## config.mk

```make
export PLATFORM = asap7
export DESIGN_NAME = sequence_generator_flat
export DESIGN_NICKNAME = d
export VERILOG_FILES = /design/src/rtl/sequence_generator_if.sv /design/src/rtl/sequence_generator.sv /design/src/flat_wrapper.sv
export SDC_FILE = /design/constraint.sdc
export NUM_CORES = 1
export LEC_CHECK = 0
export BUFFER_PORTS_ARGS = -buffer_cell BUFx2_ASAP7_75t_R
export CORE_MARGIN = 1
export CORE_UTILIZATION = 62
export CORNER = BC
export DETAILED_ROUTE_END_ITERATION = 6
export PLACE_DENSITY = 0.9
export RECOVER_POWER = 100
export SETUP_SLACK_MARGIN = 5.0
export SYNTH_ARGS = -nofsm -noshare
export SYNTH_HDL_FRONTEND = slang
export SYNTH_SLANG_ARGS = --single-unit
```

## constraint.sdc

```tcl
# times in ps, capacitances in fF
create_clock -name clk -period 501 [get_ports clk]
set_clock_uncertainty 10 [all_clocks]
set_input_delay 25.05 -clock clk [delete_from_list [all_inputs] [get_ports clk]]
set_output_delay 25.05 -clock clk [all_outputs]
set_load 5 [all_outputs]
```

## src/rtl/sequence_generator_if.sv

```systemverilog
// Control and serial-stream bundle between a pattern requester and sequence_generator.
// The controller drives the request fields; the generator returns the qualified bit stream and status.
interface sequence_generator_if #(
  parameter int PAT_W = 4,
  parameter int CNT_W = 4,
  parameter int GAP_W = 3
);
  logic             start;
  logic [PAT_W-1:0] pattern;
  logic [CNT_W-1:0] reps;
  logic [GAP_W-1:0] gap;
  logic             abort;
  logic             data;
  logic             valid;
  logic             busy;
  logic             done;

  modport master (
    output start, pattern, reps, gap, abort,
    input  data, valid, busy, done
  );

  modport slave (
    input  start, pattern, reps, gap, abort,
    output data, valid, busy, done
  );
endinterface

```

## src/rtl/sequence_generator.sv

```systemverilog
// Serial pattern transmitter: shifts a latched pattern out MSB-first, repeated reps times
// with gap idle cycles in between; all outputs registered, first bit one cycle after accept.
module sequence_generator #(
  parameter int PAT_W = 4,
  parameter int CNT_W = 4,
  parameter int GAP_W = 3
) (
  input  logic                 clk,
  input  logic                 rst,
  sequence_generator_if.slave  bus
);

  localparam int IDX_W = (PAT_W > 1) ? $clog2(PAT_W) : 1;
  localparam logic [IDX_W-1:0] MSB_IDX = IDX_W'(PAT_W - 1);

  typedef enum logic [1:0] {
    IDLE = 2'd0,
    SEND = 2'd1,
    GAP  = 2'd2
  } state_t;

  state_t           state_q, state_d;
  logic [PAT_W-1:0] pat_q, pat_d;
  logic [CNT_W-1:0] reps_q, reps_d;
  logic [GAP_W-1:0] gap_q, gap_d;
  logic [GAP_W-1:0] gcnt_q, gcnt_d;
  logic [IDX_W-1:0] idx_q, idx_d;
  logic             data_q, data_d;
  logic             valid_q, valid_d;
  logic             busy_q, busy_d;
  logic             done_q, done_d;
  logic [IDX_W-1:0] idx_dec;

  assign idx_dec = idx_q - 1'b1;

  always_comb begin
    state_d = state_q;
    pat_d   = pat_q;
    reps_d  = reps_q;
    gap_d   = gap_q;
    gcnt_d  = gcnt_q;
    idx_d   = idx_q;
    data_d  = 1'b0;
    valid_d = 1'b0;
    busy_d  = 1'b0;
    done_d  = 1'b0;

    case (state_q)
      IDLE: begin
        if (bus.start && (bus.reps != '0)) begin
          pat_d   = bus.pattern;
          reps_d  = bus.reps;
          gap_d   = bus.gap;
          idx_d   = MSB_IDX;
          state_d = SEND;
          busy_d  = 1'b1;
          valid_d = 1'b1;
          data_d  = bus.pattern[PAT_W-1];
        end
      end

      SEND: begin
        // abort outranks both bit advance and normal completion
        if (bus.abort) begin
          state_d = IDLE;
        end else if (idx_q != '0) begin
          idx_d   = idx_dec;
          busy_d  = 1'b1;
          valid_d = 1'b1;
          data_d  = pat_q[idx_dec];
        end else if (reps_q == CNT_W'(1)) begin
          state_d = IDLE;
          done_d  = 1'b1;
        end else begin
          reps_d = reps_q - 1'b1;
          busy_d = 1'b1;
          if (gap_q != '0) begin
            state_d = GAP;
            gcnt_d  = gap_q;
          end else begin
            idx_d   = MSB_IDX;
            valid_d = 1'b1;
            data_d  = pat_q[PAT_W-1];
          end
        end
      end

      GAP: begin
        if (bus.abort) begin
          state_d = IDLE;
        end else if (gcnt_q == GAP_W'(1)) begin
          state_d = SEND;
          idx_d   = MSB_IDX;
          busy_d  = 1'b1;
          valid_d = 1'b1;
          data_d  = pat_q[PAT_W-1];
        end else begin
          gcnt_d = gcnt_q - 1'b1;
          busy_d = 1'b1;
        end
      end

      default: begin
        state_d = IDLE;
      end
    endcase
  end

  always_ff @(posedge clk or posedge rst) begin
    if (rst) begin
      state_q <= IDLE;
      pat_q   <= '0;
      reps_q  <= '0;
      gap_q   <= '0;
      gcnt_q  <= '0;
      idx_q   <= '0;
      data_q  <= 1'b0;
      valid_q <= 1'b0;
      busy_q  <= 1'b0;
      done_q  <= 1'b0;
    end else begin
      state_q <= state_d;
      pat_q   <= pat_d;
      reps_q  <= reps_d;
      gap_q   <= gap_d;
      gcnt_q  <= gcnt_d;
      idx_q   <= idx_d;
      data_q  <= data_d;
      valid_q <= valid_d;
      busy_q  <= busy_d;
      done_q  <= done_d;
    end
  end

  assign bus.data  = data_q;
  assign bus.valid = valid_q;
  assign bus.busy  = busy_q;
  assign bus.done  = done_q;

endmodule

```

## src/flat_wrapper.sv

```systemverilog
// flat-port wrapper written by rule: the top's interface ports become plain ports
module sequence_generator_flat 
#(
  parameter int PAT_W = 4,
  parameter int CNT_W = 4,
  parameter int GAP_W = 3
)
  (clk, rst, bus_start, bus_pattern, bus_reps, bus_gap, bus_abort, bus_data, bus_valid, bus_busy, bus_done);
  sequence_generator_if #(.PAT_W(PAT_W), .CNT_W(CNT_W), .GAP_W(GAP_W)) bus_i ();
  input  logic clk;
  input  logic rst;
  input wire logic [$bits(bus_i.start)-1:0] bus_start;
  input wire logic [$bits(bus_i.pattern)-1:0] bus_pattern;
  input wire logic [$bits(bus_i.reps)-1:0] bus_reps;
  input wire logic [$bits(bus_i.gap)-1:0] bus_gap;
  input wire logic [$bits(bus_i.abort)-1:0] bus_abort;
  output wire logic [$bits(bus_i.data)-1:0] bus_data;
  output wire logic [$bits(bus_i.valid)-1:0] bus_valid;
  output wire logic [$bits(bus_i.busy)-1:0] bus_busy;
  output wire logic [$bits(bus_i.done)-1:0] bus_done;
  assign bus_i.start = bus_start;
  assign bus_i.pattern = bus_pattern;
  assign bus_i.reps = bus_reps;
  assign bus_i.gap = bus_gap;
  assign bus_i.abort = bus_abort;
  assign bus_data = bus_i.data;
  assign bus_valid = bus_i.valid;
  assign bus_busy = bus_i.busy;
  assign bus_done = bus_i.done;
  sequence_generator #(.PAT_W(PAT_W), .CNT_W(CNT_W), .GAP_W(GAP_W)) u_core (.clk(clk), .rst(rst), .bus(bus_i));
endmodule
```

==> flow_metrics.tcl <==
set metrics [dict create \
    cpMaxStageDelayCell "DFFASRHQNx1" \
    drt_iter0_markers 28 \
    worstSetupPathType "flop to flop" \
    vias 1474 \
    wl_m2_um 121 \
    antennaDiodeCount 0 \
    hp-start "bus_gap[1]" \
    seq_area_frac_synth 0.4228 \
    finalHoldViolCount 0 \
    drtAntennaViolNets 0 \
    rsz0062_at_grt "no" \
    cp-end-kind "flop" \
    clk_latency_ps 35 \
    path_max_fanout 14 \
    period_minus_slack_ps 225.3 \
    synth_top_area_cell "DFFASRHQNx1" \
    utilization 0.7840 \
    grt_pass1_vias 1360 \
    synthCells 142 \
    cts.sinks 22 \
    ys_ff_latch 22 \
    initial_utilization 0.6568 \
    globalRouteOverflowTotal 0 \
    first_pass_iters 3 \
    coreArea_um2 30.03 \
    die_x_um 7.640 \
    postSynth.asyncResetShare 1.000 \
    ys_types 33 \
    via_per_inst 6.493 \
    max_stage_delay_ps 70 \
    port_buffers 18 \
    slew_headroom 0.5729 \
    cts_max_path_buffers 2 \
    yosys-top-cells-count "DFFASRHQNx1 (22), INVx1 (18), NAND2x1 (15), OA21x2 (15), AO21x1 (12)" \
    synth_area_leaders "DFFASRHQNx1 (42%), OA21x2 (7.8%), NAND2x1 (6.7%)" \
    groute.usage.overall 0.07738 \
    worstReg2RegStart "u_core.state_q[1]" \
    synth_flop_cell "DFFASRHQNx1" \
    hp-class "primary input to flop" \
    worst_slack_ps 275.7 \
    wirelength_um 352 \
    cts_max_level 1 \
    min_period_over_period 0.4498 \
    grt_max_degree 23 \
    place_ws_ps 277.8 \
    avgSynthCellArea_um2 0.1389 \
    io_pins 19 \
    cp.arrival_ps 249 \
    die_area_um2 58.37 \
    tns_ps 0 \
    maxCapViolations 0 \
    outcome "complete, no violations" \
    rows 20 \
    cts-root-buf "BUFx2" \
    timing.rr.end "u_core.reps_q[1]" \
    synth_top_area_frac 0.4228 \
    crit_start "u_core.state_q[1]" \
    cp_cell_sequence "AND2x2 -> NAND3x1 -> OAI21x1 -> OA21x2 -> OA22x2" \
    m3_length_um 188 \
    worstMarginPinSlew_ps 136.7 \
    nNetsFinal 203 \
    dp_hpwl_um 271.8 \
    reg2regPathDepth 5 \
    hold_path_depth 3 \
    cp.required_ps 525 \
    fin_cells 227 \
    p_leak_nw 11.21 \
    areaGrowthSynthToFinish_pct 19.36 \
    path_clk_slew_ps 28 \
    drt-wirelength-per-cell_um 1.551 \
    die_h_um 7.640 \
    grt_pass1_wl_um 591 \
    finalSetupViolations 0 \
    wl_m4_um 31 \
    cts_buffers 3 \
    cts_tree "built" \
    max_clock_freq_mhz 4438 \
    synth.most_common_cell "DFFASRHQNx1" \
    netlist_area_um2 19.73 \
    drive_above_1_share 0.3262 \
    r2r_slack_ps 276 \
    cp-start-kind "flop" \
    dp_cells 216 \
    gp_congestion 0.4913 \
    peakVddDrop_uv 7343 \
    min_to "u_core.gap_q[1]" \
    final_max_slew_viol_count 0 \
    power.density_nw_per_um2 14740 \
    yosys_warnings 1 \
    drc 0 \
]
[sequential cells by signal, indices dropped and copies added, names as in the netlist]
signal            flops
u_core.gap_q          3
u_core.idx_q          2
u_core.gcnt_q         3
u_core.pat_q          4
u_core.state_q        2
u_core.reps_q         4
u_core.bus.valid      1
u_core.bus.data       1
u_core.bus.done       1
u_core.bus.busy       1
[worst max path at each step]
stage / cells past startpoint / end / slack (ps)
finish: 5 / u_core.reps_q[1] / 276
global route: 5 / u_core.reps_q[1] / 269
CTS: 5 / u_core.reps_q[1] / 275
detailed placement: 5 / u_core.reps_q[1] / 278
global placement: 5 / u_core.reps_q[1] / 282
floorplan: 6 / u_core.gap_q[2] / 321
[cells by family (layout without fill, tap and decap cells)]
group	Yosys count	count (layout)	synth area share
AO/OA/AOI/OAI	49	49	0.2934
AND/OR/NAND/NOR	45	45	0.2121
buffers and inverters	25	49	0.06948
flip-flops	22	22	0.4228
other	1	22	0.002217
[final cells by class]
type	instances	area, um2
tap	40	1.166
timing repair buffer	25	1.823
clock buffer	4	0.3937
fill	154	6.488
multi-input combinational	94	9.973
inverter	20	0.8894
tie	22	0.9623
sequential	22	8.340
[layout by cell type, fill, tap and decap left out, types with 3 or more instances in the layout]
cell and instances:
BUFx2 28, DFFASRHQNx1 22, TIEHIx1 22, INVx1 19, NAND2x1 15, OA21x2 15
AO21x1 12, AND3x1 7, OAI21x1 6, AND2x2 5, OR3x1 4, OR2x2 4
OR4x1 3, AND4x1 3
[where the power goes]
part | switching, mW | internal [mW] | leakage, nW
registers | 0.0390 | 0.111 | 2.65
clock network | 0.0203 | 0.0172 | 0.283
logic | 0.0800 | 0.0800 | 8.28
total | 0.139 | 0.208 | 11.2
[through the flow]
stage / hold WS, ps / power [mW] / area (um2)
5_1_grt: 0.8207 / 0.3586 / 23.55
3_5_place_dp: 31.50 / 0.3105 / 22.66
6_report: 2.180 / 0.3472 / 23.55
2_1_floorplan: 18.03 / 0.2943 / 20.65
4_1_cts: 1.905 / 0.3474 / 23.56
3_3_place_gp: 31.44 / 0.3065 / 22.66
[per-layer routing]
metal,vias to the layer above,part of all wire,global-route usage
M1,563,-,-
M2,811,0.34,0.1652
M3,90,0.53,0.1688
M4,10,0.088,0.01696
M5,0,0.028,0.02525
M6,0,0,0
M7,-,0,0
[worst max-delay path: cells and delay by family (launching register included)]
| kind | cells | cell delay [ps] |
|---|---|---|
| AOI/OAI and AO/OA | 3 | 74 |
| DFF | 1 | 70 |
| and+or+nand+nor | 2 | 70 |
[repair_timing]
| item | CTS | global route |
|---|---|---|
| hold buffers | 7 | 0 |
| setup buffers | 0 | 0 |
| endpoints found under the hold margin | 7 | 0 |
| resized for setup | 0 | 0 |
Note: power is estimated with default switching activity, not from simulation.
